<file path="src/rtl/vp_recovery_if.sv">
// Handshake bundle between the value predictor, hazard/flush logic, register-file
// write port and fetch redirect path and the vp_recovery_ctrl consumer.
interface vp_recovery_if #(
  parameter int DATA_WIDTH    = 32,
  parameter int PC_WIDTH      = 32,
  parameter int REG_IDX_WIDTH = 5
);
  logic                     vp_issue;
  logic [PC_WIDTH-1:0]      issue_pc;
  logic [REG_IDX_WIDTH-1:0] issue_dst;
  logic                     vp_done;
  logic                     vp_en_recover;
  logic [DATA_WIDTH-1:0]    vp_data;
  logic                     redirect_ready;

  logic                     spec_active;
  logic                     block_issue;
  logic                     flush;
  logic                     wb_valid;
  logic [REG_IDX_WIDTH-1:0] wb_dst;
  logic [DATA_WIDTH-1:0]    wb_data;
  logic                     redirect_valid;
  logic [PC_WIDTH-1:0]      redirect_pc;
  logic                     recovery_done;
  logic [15:0]              stat_correct;
  logic [15:0]              stat_mispredict;
  logic [15:0]              stat_timeout;

  modport master (
    output vp_issue, issue_pc, issue_dst, vp_done, vp_en_recover, vp_data, redirect_ready,
    input  spec_active, block_issue, flush, wb_valid, wb_dst, wb_data,
           redirect_valid, redirect_pc, recovery_done,
           stat_correct, stat_mispredict, stat_timeout
  );

  modport slave (
    input  vp_issue, issue_pc, issue_dst, vp_done, vp_en_recover, vp_data, redirect_ready,
    output spec_active, block_issue, flush, wb_valid, wb_dst, wb_data,
           redirect_valid, redirect_pc, recovery_done,
           stat_correct, stat_mispredict, stat_timeout
  );
endinterface

</file>
<file path="src/rtl/vp_recovery_ctrl.sv">
// Tracks the single outstanding value-predicted load and sequences flush, writeback,
// fetch redirect and recovery_done. Outcome counters are built only with VP_RECOVERY_STATS_EN.
module vp_recovery_ctrl #(
  parameter int DATA_WIDTH    = 32,
  parameter int PC_WIDTH      = 32,
  parameter int REG_IDX_WIDTH = 5,
  parameter int FLUSH_CYCLES  = 2,
  parameter int TIMEOUT       = 64
) (
  input logic         clk,
  input logic         rst,
  vp_recovery_if.slave bus
);

  localparam int CNT_MAX = (TIMEOUT > FLUSH_CYCLES) ? TIMEOUT : FLUSH_CYCLES;
  localparam int CNT_W   = $clog2(CNT_MAX + 1);

  typedef enum logic [2:0] {IDLE, SPEC, FLUSH, WB, REDIRECT, DONE} state_t;

  state_t                   state_q, state_d;
  logic [CNT_W-1:0]         cnt_q, cnt_d;
  logic                     cause_misp_q;
  logic [PC_WIDTH-1:0]      pc_q;
  logic [REG_IDX_WIDTH-1:0] dst_q;
  logic [DATA_WIDTH-1:0]    data_q;

  logic ev_issue, ev_misp, ev_correct, ev_timeout, wb_fire;

  logic                     spec_active_q, block_issue_q, flush_q, wb_valid_q;
  logic [REG_IDX_WIDTH-1:0] wb_dst_q;
  logic [DATA_WIDTH-1:0]    wb_data_q;
  logic                     redirect_valid_q, recovery_done_q;
  logic [PC_WIDTH-1:0]      redirect_pc_q;

  function automatic logic [15:0] sat_inc(input logic [15:0] v);
    return (v == 16'hFFFF) ? v : v + 16'd1;
  endfunction

  // Mispredict outranks a simultaneous done; both outrank the timeout.
  always_comb begin
    ev_issue   = (state_q == IDLE) && bus.vp_issue;
    ev_misp    = (state_q == SPEC) && bus.vp_en_recover;
    ev_correct = (state_q == SPEC) && !bus.vp_en_recover && bus.vp_done;
    ev_timeout = (state_q == SPEC) && !bus.vp_en_recover && !bus.vp_done &&
                 (cnt_q == CNT_W'(TIMEOUT - 1));
  end

  always_comb begin
    state_d = state_q;
    cnt_d   = cnt_q;
    unique case (state_q)
      IDLE: if (ev_issue) begin
        state_d = SPEC;
        cnt_d   = '0;
      end
      SPEC: begin
        if (ev_misp || ev_timeout) begin
          state_d = FLUSH;
          cnt_d   = '0;
        end else if (ev_correct) begin
          state_d = IDLE;
        end else begin
          cnt_d = cnt_q + CNT_W'(1);
        end
      end
      FLUSH: begin
        if (cnt_q == CNT_W'(FLUSH_CYCLES - 1)) state_d = WB;
        else                                   cnt_d   = cnt_q + CNT_W'(1);
      end
      WB:       state_d = REDIRECT;
      REDIRECT: if (bus.redirect_ready) state_d = DONE;
      DONE:     state_d = IDLE;
      default:  state_d = IDLE;
    endcase
  end

  assign wb_fire = (state_d == WB) && cause_misp_q && (dst_q != '0);

  // Control state
  always_ff @(posedge clk or posedge rst) begin
    if (rst) begin
      state_q      <= IDLE;
      cnt_q        <= '0;
      cause_misp_q <= 1'b0;
    end else begin
      state_q <= state_d;
      cnt_q   <= cnt_d;
      if (ev_misp)         cause_misp_q <= 1'b1;
      else if (ev_timeout) cause_misp_q <= 1'b0;
    end
  end

  // Latched load context; only read after being written on this transaction
  always_ff @(posedge clk) begin
    if (ev_issue) begin
      pc_q  <= bus.issue_pc;
      dst_q <= bus.issue_dst;
    end
    if (ev_misp) data_q <= bus.vp_data;
  end

  // Registered outputs decoded from the next state
  always_ff @(posedge clk or posedge rst) begin
    if (rst) begin
      spec_active_q    <= 1'b0;
      block_issue_q    <= 1'b0;
      flush_q          <= 1'b0;
      wb_valid_q       <= 1'b0;
      wb_dst_q         <= '0;
      wb_data_q        <= '0;
      redirect_valid_q <= 1'b0;
      redirect_pc_q    <= '0;
      recovery_done_q  <= 1'b0;
    end else begin
      spec_active_q    <= (state_d == SPEC);
      block_issue_q    <= (state_d != IDLE);
      flush_q          <= (state_d == FLUSH);
      wb_valid_q       <= wb_fire;
      wb_dst_q         <= wb_fire ? dst_q : '0;
      wb_data_q        <= wb_fire ? data_q : '0;
      redirect_valid_q <= (state_d == REDIRECT);
      redirect_pc_q    <= (state_d != REDIRECT) ? '0 :
                          cause_misp_q ? pc_q + PC_WIDTH'(4) : pc_q;
      recovery_done_q  <= (state_d == DONE);
    end
  end

  assign bus.spec_active    = spec_active_q;
  assign bus.block_issue    = block_issue_q;
  assign bus.flush          = flush_q;
  assign bus.wb_valid       = wb_valid_q;
  assign bus.wb_dst         = wb_dst_q;
  assign bus.wb_data        = wb_data_q;
  assign bus.redirect_valid = redirect_valid_q;
  assign bus.redirect_pc    = redirect_pc_q;
  assign bus.recovery_done  = recovery_done_q;

`ifdef VP_RECOVERY_STATS_EN
  logic [15:0] stat_correct_q, stat_misp_q, stat_timeout_q;

  always_ff @(posedge clk or posedge rst) begin
    if (rst) begin
      stat_correct_q <= '0;
      stat_misp_q    <= '0;
      stat_timeout_q <= '0;
    end else begin
      if (ev_correct) stat_correct_q <= sat_inc(stat_correct_q);
      if (ev_misp)    stat_misp_q    <= sat_inc(stat_misp_q);
      if (ev_timeout) stat_timeout_q <= sat_inc(stat_timeout_q);
    end
  end

  assign bus.stat_correct    = stat_correct_q;
  assign bus.stat_mispredict = stat_misp_q;
  assign bus.stat_timeout    = stat_timeout_q;
`else
  assign bus.stat_correct    = 16'd0;
  assign bus.stat_mispredict = 16'd0;
  assign bus.stat_timeout    = 16'd0;
`endif

endmodule

</file>
<file path="src/flat_wrapper.sv">
// flat-port wrapper written by rule: the top's interface ports become plain ports
module vp_recovery_ctrl_flat 
#(
  parameter int DATA_WIDTH    = 32,
  parameter int PC_WIDTH      = 32,
  parameter int REG_IDX_WIDTH = 5,
  parameter int FLUSH_CYCLES  = 2,
  parameter int TIMEOUT       = 64
)
  (clk, rst, bus_vp_issue, bus_issue_pc, bus_issue_dst, bus_vp_done, bus_vp_en_recover, bus_vp_data, bus_redirect_ready, bus_spec_active, bus_block_issue, bus_flush, bus_wb_valid, bus_wb_dst, bus_wb_data, bus_redirect_valid, bus_redirect_pc, bus_recovery_done, bus_stat_correct, bus_stat_mispredict, bus_stat_timeout);
  vp_recovery_if #(.DATA_WIDTH(DATA_WIDTH), .PC_WIDTH(PC_WIDTH), .REG_IDX_WIDTH(REG_IDX_WIDTH)) bus_i ();
  input logic clk;
  input logic rst;
  input wire logic [$bits(bus_i.vp_issue)-1:0] bus_vp_issue;
  input wire logic [$bits(bus_i.issue_pc)-1:0] bus_issue_pc;
  input wire logic [$bits(bus_i.issue_dst)-1:0] bus_issue_dst;
  input wire logic [$bits(bus_i.vp_done)-1:0] bus_vp_done;
  input wire logic [$bits(bus_i.vp_en_recover)-1:0] bus_vp_en_recover;
  input wire logic [$bits(bus_i.vp_data)-1:0] bus_vp_data;
  input wire logic [$bits(bus_i.redirect_ready)-1:0] bus_redirect_ready;
  output wire logic [$bits(bus_i.spec_active)-1:0] bus_spec_active;
  output wire logic [$bits(bus_i.block_issue)-1:0] bus_block_issue;
  output wire logic [$bits(bus_i.flush)-1:0] bus_flush;
  output wire logic [$bits(bus_i.wb_valid)-1:0] bus_wb_valid;
  output wire logic [$bits(bus_i.wb_dst)-1:0] bus_wb_dst;
  output wire logic [$bits(bus_i.wb_data)-1:0] bus_wb_data;
  output wire logic [$bits(bus_i.redirect_valid)-1:0] bus_redirect_valid;
  output wire logic [$bits(bus_i.redirect_pc)-1:0] bus_redirect_pc;
  output wire logic [$bits(bus_i.recovery_done)-1:0] bus_recovery_done;
  output wire logic [$bits(bus_i.stat_correct)-1:0] bus_stat_correct;
  output wire logic [$bits(bus_i.stat_mispredict)-1:0] bus_stat_mispredict;
  output wire logic [$bits(bus_i.stat_timeout)-1:0] bus_stat_timeout;
  assign bus_i.vp_issue = bus_vp_issue;
  assign bus_i.issue_pc = bus_issue_pc;
  assign bus_i.issue_dst = bus_issue_dst;
  assign bus_i.vp_done = bus_vp_done;
  assign bus_i.vp_en_recover = bus_vp_en_recover;
  assign bus_i.vp_data = bus_vp_data;
  assign bus_i.redirect_ready = bus_redirect_ready;
  assign bus_spec_active = bus_i.spec_active;
  assign bus_block_issue = bus_i.block_issue;
  assign bus_flush = bus_i.flush;
  assign bus_wb_valid = bus_i.wb_valid;
  assign bus_wb_dst = bus_i.wb_dst;
  assign bus_wb_data = bus_i.wb_data;
  assign bus_redirect_valid = bus_i.redirect_valid;
  assign bus_redirect_pc = bus_i.redirect_pc;
  assign bus_recovery_done = bus_i.recovery_done;
  assign bus_stat_correct = bus_i.stat_correct;
  assign bus_stat_mispredict = bus_i.stat_mispredict;
  assign bus_stat_timeout = bus_i.stat_timeout;
  vp_recovery_ctrl #(.DATA_WIDTH(DATA_WIDTH), .PC_WIDTH(PC_WIDTH), .REG_IDX_WIDTH(REG_IDX_WIDTH), .FLUSH_CYCLES(FLUSH_CYCLES), .TIMEOUT(TIMEOUT)) u_core (.clk(clk), .rst(rst), .bus(bus_i));
endmodule
</file>
<file path="config.mk">
export PLATFORM = ihp-sg13g2
export DESIGN_NAME = vp_recovery_ctrl_flat
export DESIGN_NICKNAME = d
export VERILOG_FILES = /design/src/rtl/vp_recovery_if.sv /design/src/rtl/vp_recovery_ctrl.sv /design/src/flat_wrapper.sv
export SDC_FILE = /design/constraint.sdc
export NUM_CORES = 1
export LEC_CHECK = 0
export ABC_CLOCK_PERIOD_IN_PS = 2390
export BUFFER_PORTS_ARGS = -buffer_cell sg13g2_buf_2
export CAP_MARGIN = 20
export CORE_MARGIN = 22
export CORE_UTILIZATION = 30
export CTS_BUF_LIST = sg13g2_buf_2
export DETAILED_ROUTE_END_ITERATION = 8
export HOLD_SLACK_MARGIN = 0.03
export MAX_ROUTING_LAYER = Metal4
export SLEW_MARGIN = 20
export SYNTH_ARGS = -nofsm -noshare
export SYNTH_HDL_FRONTEND = slang
export SYNTH_SLANG_ARGS = --single-unit
</file>
<file path="constraint.sdc">
create_clock -name clk -period 2.39 [get_ports clk]
set_input_delay 0.478 -clock clk [delete_from_list [all_inputs] [get_ports clk]]
set_output_delay 0.478 -clock clk [all_outputs]
set_load 0.005 [all_outputs]
</file>
<file path="ihp-sg13g2_excerpts/config.mk">
# Excerpt of ihp-sg13g2/config.mk
# The design's config.mk overrides what is set with ?=.
export DONT_USE_CELLS += \
sg13g2_lgcp_1 \
sg13g2_sighold \
sg13g2_slgcp_1 \
sg13g2_dfrbp_2
export IO_PLACER_V ?= Metal2
export IO_PLACER_H ?= Metal3
export MIN_ROUTING_LAYER    ?= Metal2
export MAX_ROUTING_LAYER    ?= Metal5
</file>
<file path="ihp-sg13g2_excerpts/tech.lef">
# Excerpt of ihp-sg13g2/lef/sg13g2_tech.lef
LAYER Metal1
  TYPE ROUTING ;
  DIRECTION HORIZONTAL ;
  PITCH 0.42 ;
  WIDTH 0.16 ;
END Metal1
LAYER Metal2
  TYPE ROUTING ;
  DIRECTION VERTICAL ;
  PITCH 0.48 ;
  WIDTH 0.20 ;
END Metal2
LAYER Metal3
  TYPE ROUTING ;
  DIRECTION HORIZONTAL ;
  PITCH 0.42 ;
  WIDTH 0.20 ;
END Metal3
LAYER Metal4
  TYPE ROUTING ;
  DIRECTION VERTICAL ;
  PITCH 0.48 ;
  WIDTH 0.20 ;
END Metal4
LAYER Metal5
  TYPE ROUTING ;
  DIRECTION HORIZONTAL ;
  PITCH 0.42 ;
  WIDTH 0.20 ;
END Metal5
# Excerpt of ihp-sg13g2/lef/sg13g2_stdcell.lef
SITE CoreSite
  CLASS CORE ;
  SIZE 0.48 BY 3.78 ;
END CoreSite
</file>
<file path="ihp-sg13g2_excerpts/setRC.tcl">
# Excerpt of ihp-sg13g2/setRC.tcl
# Resistance in kohm and capacitance in pF, per um of wire. Final timing uses extracted values instead.
set_layer_rc -layer Metal2 -resistance 2.53519E-03 -capacitance 1.69121E-04
set_layer_rc -layer Metal3 -resistance 1.54329E-03 -capacitance 1.82832E-04
set_layer_rc -layer Metal4 -resistance 6.31424E-04 -capacitance 1.66454E-04
set_layer_rc -layer Metal5 -resistance 6.84051E-04 -capacitance 8.57431E-05
set_wire_rc -signal -resistance 2.07259E-03 -capacitance 1.73072E-04
set_wire_rc -clock -resistance 2.48603E-03 -capacitance 1.44812E-04
</file>
<file path="ihp-sg13g2_excerpts/cells.lib">
/* Parts of the Liberty data used for synthesis and timing (excerpt, values as in the source).
   Cells: for some kinds of gate, the type with the most instances after synthesis of run 1. It also
   covers part of the worst setup path after layout of run 1. Some of that path's arcs have their
   delay table, with only the index points near the path's slews and loads. The other tables are
   samples, cut to their first index points. Everything else is left out. */
/* ihp-sg13g2/lib/sg13g2_stdcell_typ_1p20V_25C.lib */
library (sg13g2_stdcell_typ_1p20V_25C) {
  delay_model : table_lookup;
  capacitive_load_unit (1,pf);
  leakage_power_unit : "1pW";
  time_unit : "1ns";
  voltage_unit : "1V";
  nom_temperature : 25;
  nom_voltage : 1.2;
  operating_conditions (sg13g2_stdcell_typ_1p20V_25C) {
    process : 1;
    temperature : 25;
    voltage : 1.2;
  }
  power_lut_template (POWER_7x7ds1) {
    variable_1 : input_transition_time;
    variable_2 : total_output_net_capacitance;
  }
  lu_table_template (TIMING_DELAY_7x7ds1) {
    variable_1 : input_net_transition;
    variable_2 : total_output_net_capacitance;
  }
  power_lut_template (passive_POWER_7x1ds1) {
    variable_1 : input_transition_time;
  }
  cell (sg13g2_and2_1) {
    area : 9.072;
    pin (X) {
      direction : "output";
      function : "(A*B)";
      max_capacitance : 0.3;
      timing () {
        related_pin : "A";
        timing_sense : positive_unate;
        timing_type : combinational;
        cell_rise (TIMING_DELAY_7x7ds1) {
          index_1 ("0.0966, 0.174, 0.3294");
          index_2 ("0.039, 0.0648");
          values ( \
            "0.211872, 0.283658", \
            "0.234048, 0.305842", \
            "0.266575, 0.337999" \
          );
        }
      }
      timing () {
        related_pin : "B";
        timing_sense : positive_unate;
        timing_type : combinational;
        cell_rise (TIMING_DELAY_7x7ds1) {
          index_1 ("0.0966, 0.174");
          index_2 ("0.001, 0.0234, 0.039");
          values ( \
            "0.101782, 0.171414, 0.21506", \
            "0.12286, 0.19369, 0.237393" \
          );
        }
      }
    }
    pin (A) {
      direction : "input";
      capacitance : 0.00254256;
      rise_capacitance : 0.00254437;
      fall_capacitance : 0.00254074;
    }
    pin (B) {
      direction : "input";
      capacitance : 0.00253612;
      rise_capacitance : 0.0025895;
      fall_capacitance : 0.00248274;
    }
  }
  cell (sg13g2_and4_1) {
    area : 14.5152;
    pin (X) {
      direction : "output";
      function : "(A*B*C*D)";
      max_capacitance : 0.3;
      timing () {
        related_pin : "C";
        timing_sense : positive_unate;
        timing_type : combinational;
        cell_rise (TIMING_DELAY_7x7ds1) {
          index_1 ("0.174, 0.3294");
          index_2 ("0.001, 0.0234, 0.039");
          values ( \
            "0.185561, 0.270213, 0.315775", \
            "0.219531, 0.307341, 0.353256" \
          );
        }
      }
    }
    pin (A) {
      direction : "input";
      capacitance : 0.00236977;
      rise_capacitance : 0.0023564;
      fall_capacitance : 0.00238314;
    }
    pin (B) {
      direction : "input";
      capacitance : 0.00249579;
      rise_capacitance : 0.00253026;
      fall_capacitance : 0.00246131;
    }
    pin (C) {
      direction : "input";
      capacitance : 0.00249119;
      rise_capacitance : 0.00253497;
      fall_capacitance : 0.00244741;
    }
    pin (D) {
      direction : "input";
      capacitance : 0.00249915;
      rise_capacitance : 0.00255237;
      fall_capacitance : 0.00244592;
    }
  }
  cell (sg13g2_buf_1) {
    area : 7.2576;
    cell_leakage_power : 110.317;
    pin (X) {
      direction : "output";
      function : "A";
      max_capacitance : 0.3;
      timing () {
        related_pin : "A";
        timing_sense : positive_unate;
        timing_type : combinational;
        cell_rise (TIMING_DELAY_7x7ds1) {
          index_1 ("0.0966, 0.174, 0.3294");
          index_2 ("0.0234, 0.039, 0.0648");
          values ( \
            "0.149228, 0.192875, 0.26469", \
            "0.170779, 0.214343, 0.286279", \
            "0.202704, 0.246186, 0.317797" \
          );
        }
      }
    }
    pin (A) {
      direction : "input";
      capacitance : 0.00226339;
      rise_capacitance : 0.00229273;
      fall_capacitance : 0.00223405;
    }
  }
  cell (sg13g2_dfrbpq_1) {
    area : 48.9888;
    cell_leakage_power : 510.516;
    pin (Q) {
      direction : "output";
      function : "IQ";
      max_capacitance : 0.3;
      timing () {
        related_pin : "CLK";
        timing_sense : non_unate;
        timing_type : rising_edge;
        cell_fall (TIMING_DELAY_7x7ds1) {
          index_1 ("0.0186, 0.0966, 0.174");
          index_2 ("0.001, 0.0234");
          values ( \
            "0.154285, 0.209118", \
            "0.191894, 0.246853", \
            "0.217177, 0.272107" \
          );
        }
      }
    }
    pin (CLK) {
      direction : "input";
      capacitance : 0.00276968;
      rise_capacitance : 0.00296935;
      fall_capacitance : 0.00253673;
      internal_power () {
        rise_power (passive_POWER_7x1ds1) {
          index_1 ("0.0186, 0.0966, 0.174");
          values ( \
            "0.0110468, 0.0106605, 0.0106869" \
          );
        }
      }
    }
    pin (D) {
      direction : "input";
      capacitance : 0.00141962;
      rise_capacitance : 0.00140953;
      fall_capacitance : 0.00142972;
    }
    pin (RESET_B) {
      direction : "input";
      capacitance : 0.00508666;
      rise_capacitance : 0.00509659;
      fall_capacitance : 0.00507838;
    }
    ff (IQ,IQN) {
      clear : "RESET_B'";
      clocked_on : "CLK";
      next_state : "D";
    }
  }
  cell (sg13g2_mux2_1) {
    area : 18.144;
    cell_leakage_power : 246.339;
    pin (X) {
      direction : "output";
      function : "(!S*A0)+(S*A1)";
      max_capacitance : 0.3;
      internal_power () {
        related_pin : "S";
        rise_power (POWER_7x7ds1) {
          index_1 ("0.0186, 0.0966");
          index_2 ("0.001, 0.0234, 0.039");
          values ( \
            "0.00907677, 0.00945737, 0.00948487", \
            "0.00898543, 0.00934673, 0.00940513" \
          );
        }
      }
    }
    pin (A0) {
      direction : "input";
      capacitance : 0.00278055;
      rise_capacitance : 0.00282301;
      fall_capacitance : 0.00273808;
    }
    pin (A1) {
      direction : "input";
      capacitance : 0.00288461;
      rise_capacitance : 0.0029269;
      fall_capacitance : 0.00284232;
    }
    pin (S) {
      direction : "input";
      capacitance : 0.00505031;
      rise_capacitance : 0.00509659;
      fall_capacitance : 0.00500403;
    }
  }
  cell (sg13g2_nand2b_1) {
    area : 9.072;
    pin (Y) {
      direction : "output";
      function : "!(!A_N*B)";
      max_capacitance : 0.3;
      timing () {
        related_pin : "A_N";
        timing_sense : positive_unate;
        timing_type : combinational;
        cell_fall (TIMING_DELAY_7x7ds1) {
          index_1 ("0.0186, 0.0966");
          index_2 ("0.001, 0.0234");
          values ( \
            "0.0626503, 0.158686", \
            "0.0948581, 0.191487" \
          );
        }
      }
    }
    pin (A_N) {
      direction : "input";
      capacitance : 0.00224218;
      rise_capacitance : 0.0022721;
      fall_capacitance : 0.00221226;
    }
    pin (B) {
      direction : "input";
      capacitance : 0.00302537;
      rise_capacitance : 0.00314371;
      fall_capacitance : 0.00290704;
    }
  }
  cell (sg13g2_nor3_1) {
    area : 9.072;
    pin (Y) {
      direction : "output";
      function : "!(A+B+C)";
      max_capacitance : 0.3;
      timing () {
        related_pin : "C";
        timing_sense : negative_unate;
        timing_type : combinational;
        cell_rise (TIMING_DELAY_7x7ds1) {
          index_1 ("0.0186, 0.0966");
          index_2 ("0.001, 0.0234");
          values ( \
            "0.05497, 0.255903", \
            "0.079928, 0.28532" \
          );
        }
      }
    }
    pin (A) {
      direction : "input";
      capacitance : 0.00301098;
      rise_capacitance : 0.00297013;
      fall_capacitance : 0.00305182;
    }
    pin (B) {
      direction : "input";
      capacitance : 0.00302226;
      rise_capacitance : 0.00301265;
      fall_capacitance : 0.00303188;
    }
    pin (C) {
      direction : "input";
      capacitance : 0.00289876;
      rise_capacitance : 0.00297618;
      fall_capacitance : 0.00282134;
    }
  }
}
</file>
After elaboration in Yosys (flattened, before gate mapping) --
Index checks and enable logic that the tools add are counted.
Cells by class: $add $sub $neg 2, multiply operators 0, div/mod/pow operators 0, magnitude comparators 0, eq/ne operators 15, shifts and indexed selects 0, multiplexer cells 17, bitwise gates (word level) 0, reductions and logical operators 17
Operators with widths (count):
- $mux 32 | 3
- $add 32x3->32 const B | 1
- $mux 7 | 4
- $pmux 7 s3 | 1
- $mux 3 | 5
- $pmux 3 s5 | 1
- $eq 3x2->1 const B | 4
- $eq 3x3->1 const B | 3
- $logic_and 1x1->1 | 8
- $add 7x1->7 const B | 1
- $eq 7x1->1 const B | 1
- $eq 7x6->1 const B | 1
- $eq 3x1->1 const B | 2
- $ne 3x3->1 const B | 2
- $reduce_bool 3->1 | 2
- $mux 5 | 1
- $reduce_bool 5->1 | 1
- $reduce_and 4->1 | 1
- $logic_not 3->1 | 1
- $logic_not 1->1 | 2
- $mux 1 | 2
- $ne 2x1->1 const B | 1
- $ne 2x2->1 const B | 1
- $reduce_bool 2->1 | 1
- $logic_or 1x1->1 | 1
Storage, ports and cells: register bits 155, bits in latches 0, bits in writable memories 0, bits in read-only memories 0, input port bits 75, output and inout port bits 123, logic and storage cells 66, memories kept 0

Depth between registers and ports, before layout --
Gate-level depths: netlist of run 1.
depth in word-level cells 11, mapped depth 9, depth with buffers taken out 5

Least setup slack after synthesis of run 1 --
No wires, ideal clock.
path type in2reg, start input port bus_vp_en_recover, end register u_core.cnt_q[5], setup time 128 ps, arrival time 1062 ps, required time 2262 ps, setup slack 1201 ps, stages on the path 5, path buffers 1, cell sequence or3_1 o21ai_1 buf_4 nand4_1 o21ai_1
Between the ends: word-level cells in the longest chain between the ends 7, elaborated cells on any way between the ends 11, those cells by class 1 x eq/ne; 2 x mux; 8 x reduce/logical
RTL lines:
- start, declared | RTL line flat_wrapper.sv:18 | input wire logic [$bits(bus_i.vp_en_recover)-1:0] bus_vp_en_recover;
- $logic_not 1->1 | RTL line vp_recovery_ctrl.sv:43, vp_recovery_ctrl.sv:44
- $logic_and 1x1->1 | RTL line vp_recovery_ctrl.sv:43, vp_recovery_ctrl.sv:44
- $logic_and 1x1->1 (2 in a row) | RTL line vp_recovery_ctrl.sv:44 | ev_timeout = (state_q == SPEC) && !bus.vp_en_recover && !bus.vp_done &&
- $logic_or 1x1->1 | RTL line vp_recovery_ctrl.sv:57 | if (ev_misp || ev_timeout) begin
- $ne 3x3->1 (no source line) or $mux 7 (tied branches)
- $reduce_and 4->1 (no source line) or $pmux 7 s3 (tied branches)
- end signal, assigned | RTL line vp_recovery_ctrl.sv:87 | cnt_q <= cnt_d;
- end, declared | RTL line vp_recovery_ctrl.sv:21 | logic [CNT_W-1:0] cnt_q, cnt_d;
Parallel ways exist; a longest one is shown, timed or not. A chain may end at the register's enable or synchronous reset.

Worst setup path in the final report of run 1 --
start register u_core.cnt_q[1], end register u_core.wb_data_q[23] (netlist: u_core.bus.wb_data[23])
Between the ends: word-level cells in the longest chain between the ends 9, elaborated cells on any way between the ends 11, those cells by class 3 x eq/ne; 4 x mux; 4 x reduce/logical
RTL lines:
- $eq 7x6->1 | RTL line vp_recovery_ctrl.sv:45 | (cnt_q == CNT_W'(TIMEOUT - 1));
- $logic_and 1x1->1 | RTL line vp_recovery_ctrl.sv:44
- $logic_or 1x1->1 | RTL line vp_recovery_ctrl.sv:57
- $mux 3 | RTL line vp_recovery_ctrl.sv:57
- $pmux 3 s5 (*) | RTL line vp_recovery_ctrl.sv:51 | unique case (state_q)
- $eq 3x2->1 (*) | RTL line vp_recovery_ctrl.sv:77 | assign wb_fire = (state_d == WB) && cause_misp_q && (dst_q != '0);
- $logic_and 1x1->1 (*) (2 in a row) | RTL line vp_recovery_ctrl.sv:77
- $mux 32 (*) | RTL line vp_recovery_ctrl.sv:120 | wb_data_q <= wb_fire ? data_q : '0;
- end signal, assigned | RTL line vp_recovery_ctrl.sv:120
- end, declared | RTL line vp_recovery_ctrl.sv:31 | logic [DATA_WIDTH-1:0] wb_data_q;
Mark *: on every way between the ends. The rest lies on a longest branch, timed or not.

The excerpt's cells in the synthesized netlist of run 1 --
Instances and area:
- dfrbpq_1 | count 155, total area 7593.3 um2
- mux2_1 | count 70, total area 1270.1 um2
- buf_1 | count 55, total area 399.2 um2
- and2_1 | count 41, total area 372.0 um2
- nor3_1 | count 9, total area 81.6 um2
- nand2b_1 | count 8, total area 72.6 um2
- and4_1 | count 1, total area 14.5 um2
- types not in the excerpt (25) | count 210, total area 2097.4 um2
- total | count 549, total area 11900.6 um2

Slew, load and delay along the final worst setup path of run 1 --
Extracted parasitics: loads include the wires, and delays are computed at the effective capacitance, not at the whole load.
Launch: path type reg2reg, clock arrival at the launching flip-flop 0.4334 ns
Arcs:
- dfrbpq_1 | timing arc CLK to Q, edges rise to fall, input wire delay 0.0000 ns, input transition 0.0560 ns, output load 0.0222 pF, arc delay 0.2242 ns
- nand2b_1 | timing arc A_N to Y, edges fall to fall, input wire delay 0.0002 ns, input transition 0.0758 ns, output load 0.0074 pF, arc delay 0.1138 ns
- nor3_1 | timing arc C to Y, edges fall to rise, input wire delay 0.0001 ns, input transition 0.0611 ns, output load 0.0119 pF, arc delay 0.1679 ns
- and4_1 | timing arc C to X, edges rise to rise, input wire delay 0.0001 ns, input transition 0.1831 ns, output load 0.0278 pF, arc delay 0.2848 ns
- and2_1 | timing arc A to X, edges rise to rise, input wire delay 0.0003 ns, input transition 0.1309 ns, output load 0.0419 pF, arc delay 0.2290 ns
- buf_1 | timing arc A to X, edges rise to rise, input wire delay 0.0016 ns, input transition 0.1769 ns, output load 0.0295 pF, arc delay 0.1879 ns
- buf_1 | timing arc A to X, edges rise to rise, input wire delay 0.0004 ns, input transition 0.1266 ns, output load 0.0300 pF, arc delay 0.1757 ns
- and2_1 | timing arc B to X, edges rise to rise, input wire delay 0.0004 ns, input transition 0.1283 ns, output load 0.0037 pF, arc delay 0.1188 ns
End of the path: arrival time 1.9384 ns, required time 2.7060 ns, setup slack 0.7675 ns

==> results of run 1 <==
## logic make-up after synthesis
family          after synthesis
simple gates                185
flops                       155
buf+inv                      90
mux                          70
xor+xnor                     27
compound gates               20
other cells                   2
## synthesized netlist by cell type
library cell | instances | share of area
nor4_2 | 3 | 0.0055
nand2b_1 | 8 | 0.0061
tielo | 1 | 0.00061
or3_1 | 4 | 0.0043
dfrbpq_1 | 155 | 0.64
nor4_1 | 4 | 0.0037
buf_8 | 4 | 0.0079
xnor2_1 | 9 | 0.011
nor2_1 | 40 | 0.024
nor2b_1 | 6 | 0.0046
buf_4 | 6 | 0.0073
nand3b_1 | 2 | 0.0021
buf_2 | 11 | 0.0084
inv_1 | 14 | 0.0064
nand2_2 | 1 | 0.00091
o21ai_1 | 11 | 0.0084
nand2_1 | 23 | 0.014
xor2_1 | 18 | 0.022
a21o_1 | 2 | 0.0021
nor3_1 | 9 | 0.0069
and3_1 | 3 | 0.0032
mux2_1 | 70 | 0.11
buf_1 | 55 | 0.034
a21oi_1 | 4 | 0.0030
a221oi_1 | 1 | 0.0012
a22oi_1 | 2 | 0.0018
nand4_1 | 15 | 0.014
or2_1 | 3 | 0.0023
and2_1 | 41 | 0.031
nand3_1 | 22 | 0.017
and4_1 | 1 | 0.0012
tiehi | 1 | 0.00061
## state kept, by name, summed over array words and instances, names as in the netlist, 3 cells and up
| signal | cells |
|---|---|
| u_core.bus.redirect_pc | 32 |
| u_core.bus.wb_data | 32 |
| u_core.bus.wb_dst | 5 |
| u_core.cnt_q | 7 |
| u_core.data_q | 32 |
| u_core.dst_q | 5 |
| u_core.pc_q | 32 |
| u_core.state_q | 3 |
## worst paths after layout
| path | cells past startpoint | to | slack (ps) |
|---|---|---|---|
| worst max register to register | 7 | u_core.bus.wb_data[23] | 770 |
| worst max-delay path | 7 | u_core.bus.wb_data[23] | 770 |
| worst min register to register | 1 | u_core.bus.wb_data[13] | 270 |
| worst min-delay path | 2 | u_core.data_q[12] | 220 |
| max in group asynchronous | 4 | u_core.bus.redirect_pc[19] | 1400 |
| min in group asynchronous | 2 | u_core.cnt_q[3] | 430 |
## power by group through the flow
| stage | Sequential, W | Clock (W) | Combinational, W |
|---|---|---|---|
| after global placement | 0.00502 | 0 | 0.00142 |
| after CTS | 0.00497 | 0.00105 | 0.00144 |
| after detailed placement | 0.00503 | 0 | 0.00143 |
| after global routing | 0.00503 | 0.00117 | 0.00159 |
| final | 0.00495 | 0.00102 | 0.00142 |
| after floorplan | 0.00489 | 0 | 0.00116 |
## area by class of cell
| cell class | instances | area share |
|---|---|---|
| clock inverters | 5 | 0.00192 |
| inverters | 14 | 0.00538 |
| clock buffers | 49 | 0.0314 |
| multi-input cells | 302 | 0.250 |
| tie cells | 117 | 0.0600 |
| repair buffers | 185 | 0.115 |
| flip-flops and latches | 155 | 0.536 |
## layer usage
metal | global-route usage | vias to the layer above
Metal2 | 0.138 | 1851
Metal5 | - | -
Metal3 | 0.0834 | 38
Metal1 | - | 2337
Metal4 | 0 | 0
## metrics by stage
| stage | instance area (um2) | setup WS, ps | hold slack (ps) | total power, W |
|---|---|---|---|---|
| detailed placement | 13700 | 764 | 261 | 0.00646 |
| global route | 14200 | 580 | 131 | 0.00779 |
| CTS | 14200 | 729 | 179 | 0.00746 |
| finish | 14200 | 768 | 221 | 0.00740 |
| global placement | 13700 | 818 | 257 | 0.00644 |
| floorplan | 12700 | 216 | 254 | 0.00605 |
==> reports/metrics.csv, run 1 <==
stage,metric,value,unit
layout,layout_common_cells,"200 x buf_2, 155 x dfrbpq_1, 70 x mux2_1",
pwr,p_switching,0.00159,W
synth,synthXorXnorAreaFrac,0.0329,
detailed_routing,dr.pass1.iters,4,
cts,post-cts-setup-buffers,0,
cts,cts_root_buf,buf_2,
place,place_congestion,0.663,
detailed_routing,vias,4226,
critical_path,path_delay_family,simple AND/OR/NAND/NOR gates,
detailed_routing,dr.first_iter.drc_count,178,
critical_path,worst-path-max-fanout,8,
cts,clock-sinks,155,
critical_path,r2r_start,u_core.cnt_q[1],
pwr,p_comb_frac,0.192,
layout,antenna_cells,0,
synth,postSynthAreaPerCell,21.7,um2
sta,skew,21.4,ps
synth,yosys.area_share.simple,0.141,
synth,synth_seq_area_share,0.638,
place,placement.io_buffers,149,
detailed_routing,drc,0,
floorplanning,dieArea,59100,um2
critical_path,cp-start-kind,flop,
layout,drive_gt1_frac,0.248,
grt,grt_pass1_vias,4677,
sta,worst_slew_pin_slew,438,ps
pwr,ir_drop,5.05,mV
cts,cts.path.max_buffers,3,
layout,seq_area,7590,um2
outcome,outcome,finished with violations,
critical_path,slowest_delay,280,ps
floorplanning,fp.dieH,243,um
detailed_routing,wl_per_cell,28.8,um
critical_path,crit_required,2710,ps
layout,finalNonFillerCells,827,
cts,cts_buffers,49,
synth,ys_types,32,
sta,hold_viol_final,0,
detailed_routing,route.metal4.wl,207,um
min_path,hp-start,bus_vp_data[12],
grt,grt_usage,0.0746,
grt,grt_overflow_total,0,
cts,clkTransAtPathRegs,70,ps
layout,final_common_cell,buf_2,
cts,hold_buffers,0,
sta,post-route-period-util,0.679,
floorplanning,taps,0,
cts,cts_max_level,5,
grt,grt_pass1_wl,34800,um
cts,tritoncts,built,
cts,post_cts_resized,0,
grt,grt_max_degree,17,
job,drv_cap,0,
critical_path,cp-end-kind,flop,
critical_path,crit_chain,"nand2b_1, nor3_1, and4_1, and2_1, buf_1, buf_1, and2_1",
detailed_routing,wl_metal3,10000,um
detailed_routing,top_layer,Metal4,
floorplanning,die_x,243,um
sta,timing.final.crit_period,1620,ps
floorplanning,floorplan.rows,52,
pwr,p_int,0.00581,W
sta,drv_fanout,1,
grt,antenna_found_initial,0,
outcome,violations,max-fanout violations,
sta,setup_violations,0,
critical_path,arrival,1940,ps
synth,synth_comb_area_leader,simple AND/OR/NAND/NOR gates,
pwr,pwr-share-clk,0.138,
synth,ys_ff_latch,155,
floorplanning,start_util,0.305,
critical_path,crit_buf_inv,2,
critical_path,crit_slowest_cell,and4_1,
sta,tns,0,ps
detailed_routing,metal2_length,13600,um
layout,final_util,0.363,
critical_path,crit_type,reg2reg,
synth,synth_compound_area_frac,0.0166,
layout,nFillCells,2513,
synth,yosys-mux-area-fraction,0.107,
pwr,seqPwrFrac,0.670,
pwr,swShare,0.215,
detailed_routing,wl,23900,um
sta,rsz0062_at_grt,false,
detailed_routing,ant_nets,0,
place,dp.cells,773,
synth,synthCells,549,
floorplanning,core,39100,um2
layout,multi_input_area,3540,um2
floorplanning,io_pins,198,
layout,syn_to_final_growth,19.0,%
sta,fmax,0.616,GHz
sta,slew_headroom,0.825,
synth,syn_area,11900,um2
cts,clkLatencyLatePin,440,ps
pwr,p_per_area,522,nW/um2
synth,yosys_warnings,1,
pwr,p_leak,1610,nW
sta,slew_violations,0,
place,dp_hpwl,19300,um
critical_path,critPathLaunch,u_core.cnt_q[1],
layout,nets,899,
detailed_routing,via_per_inst,5.11,
min_path,hp-class,in2reg,
Power figures use the tool's default switching activity.
==> inputs of run 2 (changes only) <==
ABC_AREA = 1   (was default)
ABC_CLOCK_PERIOD_IN_PS = 1640   (was 2390)
clock period = 1.64 ns   (was 2.39 ns; I/O delays follow)
==> reports/metrics.csv, run 2 <==
stage,metric,value,unit,change
floorplanning,floorplan.rows,51,,-1.9%
synth,yosys_warnings,1,,unchanged
synth,ys_ff_latch,155,,unchanged
layout,nFillCells,2308,,-8.2%
cts,clkTransAtPathRegs,60,ps,about the same
detailed_routing,vias,4576,,+8.3%
sta,drv_fanout,1,,unchanged
layout,antenna_cells,0,,unchanged
pwr,p_leak,1490,nW,-7.5%
synth,syn_area,11500,um2,-3.3%
layout,drive_gt1_frac,0.248,,about the same
pwr,ir_drop,7.05,mV,+40%
sta,fmax,0.648,GHz,+5.1%
critical_path,timing.rr.end,u_core.bus.redirect_pc[31],,
detailed_routing,ant_nets,0,,unchanged
synth,synthCells,559,,+1.8%
cts,cts.path.max_buffers,3,,unchanged
floorplanning,die_x,240,um,-1.4%
synth,synth_area_leaders,"dfrbpq_1 66%, mux2_1 9.3%, buf_1 3.8%",,
job,drv_cap,0,,unchanged
cts,cts_max_level,5,,unchanged
floorplanning,core,37700,um2,-3.6%
synth,synth.most_common_cell,dfrbpq_1,,
layout,final_common_cell,buf_2,,
grt,grt_pass1_wl,34200,um,-1.7%
place,dp_hpwl,19000,um,-1.3%
grt,grt_overflow_total,0,,unchanged
sta,skew,20.0,ps,-1.39 ps
synth,ys_types,32,,unchanged
critical_path,cp-end-kind,flop,,
critical_path,crit_type,reg2reg,,
place,placement.io_buffers,149,,unchanged
cts,clkLatencyLatePin,440,ps,about the same
outcome,outcome,finished with violations,,
critical_path,worst-path-max-fanout,4,,-4
floorplanning,fp.dieH,240,um,-1.4%
cts,cts_root_buf,buf_2,,
detailed_routing,dr.first_iter.drc_count,178,,unchanged
floorplanning,start_util,0.306,,+0.000862
critical_path,slowest_delay,210,ps,-70 ps
detailed_routing,wl,24400,um,+2.2%
cts,clock-sinks,155,,unchanged
detailed_routing,wl_per_cell,26.0,um,-9.7%
sta,hold_viol_final,0,,unchanged
min_path,hp-class,in2reg,,
layout,nets,1008,,+12%
grt,grt_max_degree,17,,unchanged
floorplanning,dieArea,57500,um2,-2.7%
critical_path,crit_slowest_cell,dfrbpq_2,,
cts,tritoncts,built,,
min_path,hp-start,bus_redirect_ready,,
critical_path,rrSetupSlack,100,ps,-670 ps
layout,final_util,0.405,,+0.0422
sta,post-route-period-util,0.942,,+0.263
min_path,min_to,u_core.bus.recovery_done,,
detailed_routing,via_per_inst,4.89,,-4.3%
place,dp.cells,809,,+4.7%
layout,layout_common_cells,"205 x buf_2, 154 x dfrbpq_1, 69 x tiehi",,
detailed_routing,dr.pass1.iters,4,,unchanged
detailed_routing,drc,0,,unchanged
grt,grt_pass1_vias,4653,,-0.51%
sta,timing.final.crit_period,1540,ps,-78.2 ps
grt,grt_usage,0.0742,,-0.000353
sta,slew_violations,0,,unchanged
critical_path,r2r_start,u_core.pc_q[3],,
cts,cts_buffers,49,,unchanged
synth,synthFlopType,dfrbpq_1,,
layout,finalNonFillerCells,936,,+13%
sta,rsz0062_at_grt,true,,
grt,antenna_found_initial,0,,unchanged
critical_path,ff2ff_path_depth,13,,+6
sta,slew_headroom,0.899,,+0.0737
critical_path,arrival,1860,ps,-80 ps
critical_path,crit_required,1960,ps,-750 ps
layout,syn_to_final_growth,32.5,%,
sta,worst_slew_pin_slew,254,ps,-185 ps
outcome,violations,max-fanout violations,,
synth,yosys-top-cells-count,"155 x dfrbpq_1, 61 x buf_1, 59 x mux2_1",,
sta,setup_violations,0,,unchanged
synth,synth_seq_area_share,0.660,,+0.0218
floorplanning,io_pins,198,,unchanged
critical_path,crit_chain,"nand2_1, nor2_2, nand2_1, nor2b_2, inv_1, nor3_2, nand2b_2, nor2_2, nand2_2, nor3_2, nand3_1, xor2_1, nor2_1",,
synth,synth_top_cell_by_area,dfrbpq_1,,
critical_path,cp-start-kind,flop,,
min_path,hold_depth,3,,+1
place,place_congestion,0.650,,-2.0%
synth,synth_top_area_frac,0.660,,+0.0218
synth,postSynthAreaPerCell,20.6,um2,-5.0%
floorplanning,taps,0,,unchanged
pwr,p_per_area,731,nW/um2,+40%
==> run 2: cell types whose count changed after synthesis, moves of 7 or more <==
cell | before | now
inv_1 | 14 | 49
nand2b_1 | 8 | 1
xor2_1 | 18 | 2
nand2_1 | 23 | 33
nor2b_1 | 6 | 38
nor2_1 | 40 | 48
mux2_1 | 70 | 59
buf_2 | 11 | 1
nor2_2 | 0 | 7
nand3_1 | 22 | 12
and2_1 | 41 | 4
a21oi_1 | 4 | 22
nand4_1 | 15 | 6
nor3_1 | 9 | 23
==> run 2: cell type report <==
cell class | instances | area [um2] | area share
multi-input combinational | 289 | 3180 | 0.208
tie | 117 | 849 | 0.0557
sequential | 155 | 7600 | 0.498
clock inverter | 5 | 27.2 | 0.00179
clock buffer | 49 | 445 | 0.0292
inverter | 49 | 269 | 0.0176
timing repair buffer | 272 | 2880 | 0.189
==> run 2: where the power goes <==
part / internal, W / switching [W]
clock network: 0.000597 / 0.000881
logic: 0.00137 / 0.00106
registers: 0.00678 / 0.000453
total: 0.00875 / 0.00240
==> run 2: what timing repair did <==
item                                    4_1_cts  5_1_grt
resized for setup                             0        8
endpoints found under the setup margin        0       23
endpoints found under the hold margin         0       68
hold buffers                                  0       68
setup buffers                                 0        5
==> run 2: critical path, delay by kind of cell (launching register included) <==
| kind | cells | cell delay [ps] |
|---|---|---|
| buffers and inverters | 1 | 60 |
| XOR/XNOR | 1 | 120 |
| flip-flops | 1 | 210 |
| AND/OR/NAND/NOR | 11 | 1050 |
==> run 2: cells by family (layout without fill, tap and decap cells) <==
kind of cell | Yosys count | in the layout | synth area share
buf+inv | 113 | 375 | 0.0650
xor+xnor | 7 | 7 | 0.00883
other cells | 2 | 117 | 0.00126
simple gates | 189 | 189 | 0.144
mux | 59 | 59 | 0.0930
flops | 155 | 155 | 0.660
compound gates | 34 | 34 | 0.0276
==> run 2: worst max-delay path by stage <==
stage,start,end,slack (ps)
6_report,u_core.pc_q[3],u_core.bus.redirect_pc[31],100
5_1_grt,u_core.cnt_q[1],u_core.cnt_q[2],-5
4_1_cts,u_core.pc_q[3],u_core.bus.redirect_pc[31],70
3_5_place_dp,u_core.pc_q[3],u_core.bus.redirect_pc[31],90
3_3_place_gp,u_core.pc_q[2],u_core.bus.redirect_pc[31],140
2_1_floorplan,u_core.cause_misp_q,u_core.bus.redirect_pc[31],280
==> run 2: layer usage <==
metal | vias up | wire length [um] | track usage
Metal1 | 2518 | - | -
Metal5 | - | 0 | -
Metal4 | 0 | 448 | 0
Metal3 | 62 | 9460 | 0.0795
Metal2 | 1996 | 14500 | 0.142
==> run 2: stage by stage <==
stage          instance area [um2]  setup slack [ps]  total power (W)  hold WS (ps)  TNS [ps]
2_1_floorplan                12300               285          0.00885           257         0
3_3_place_gp                 13600               136          0.00962           260         0
3_5_place_dp                 13600              93.6          0.00967           261         0
4_1_cts                      14100              71.1           0.0111          31.8         0
5_1_grt                      15200             -5.35           0.0117          24.9     -8.10
6_report                     15200              95.8           0.0111          96.0         0
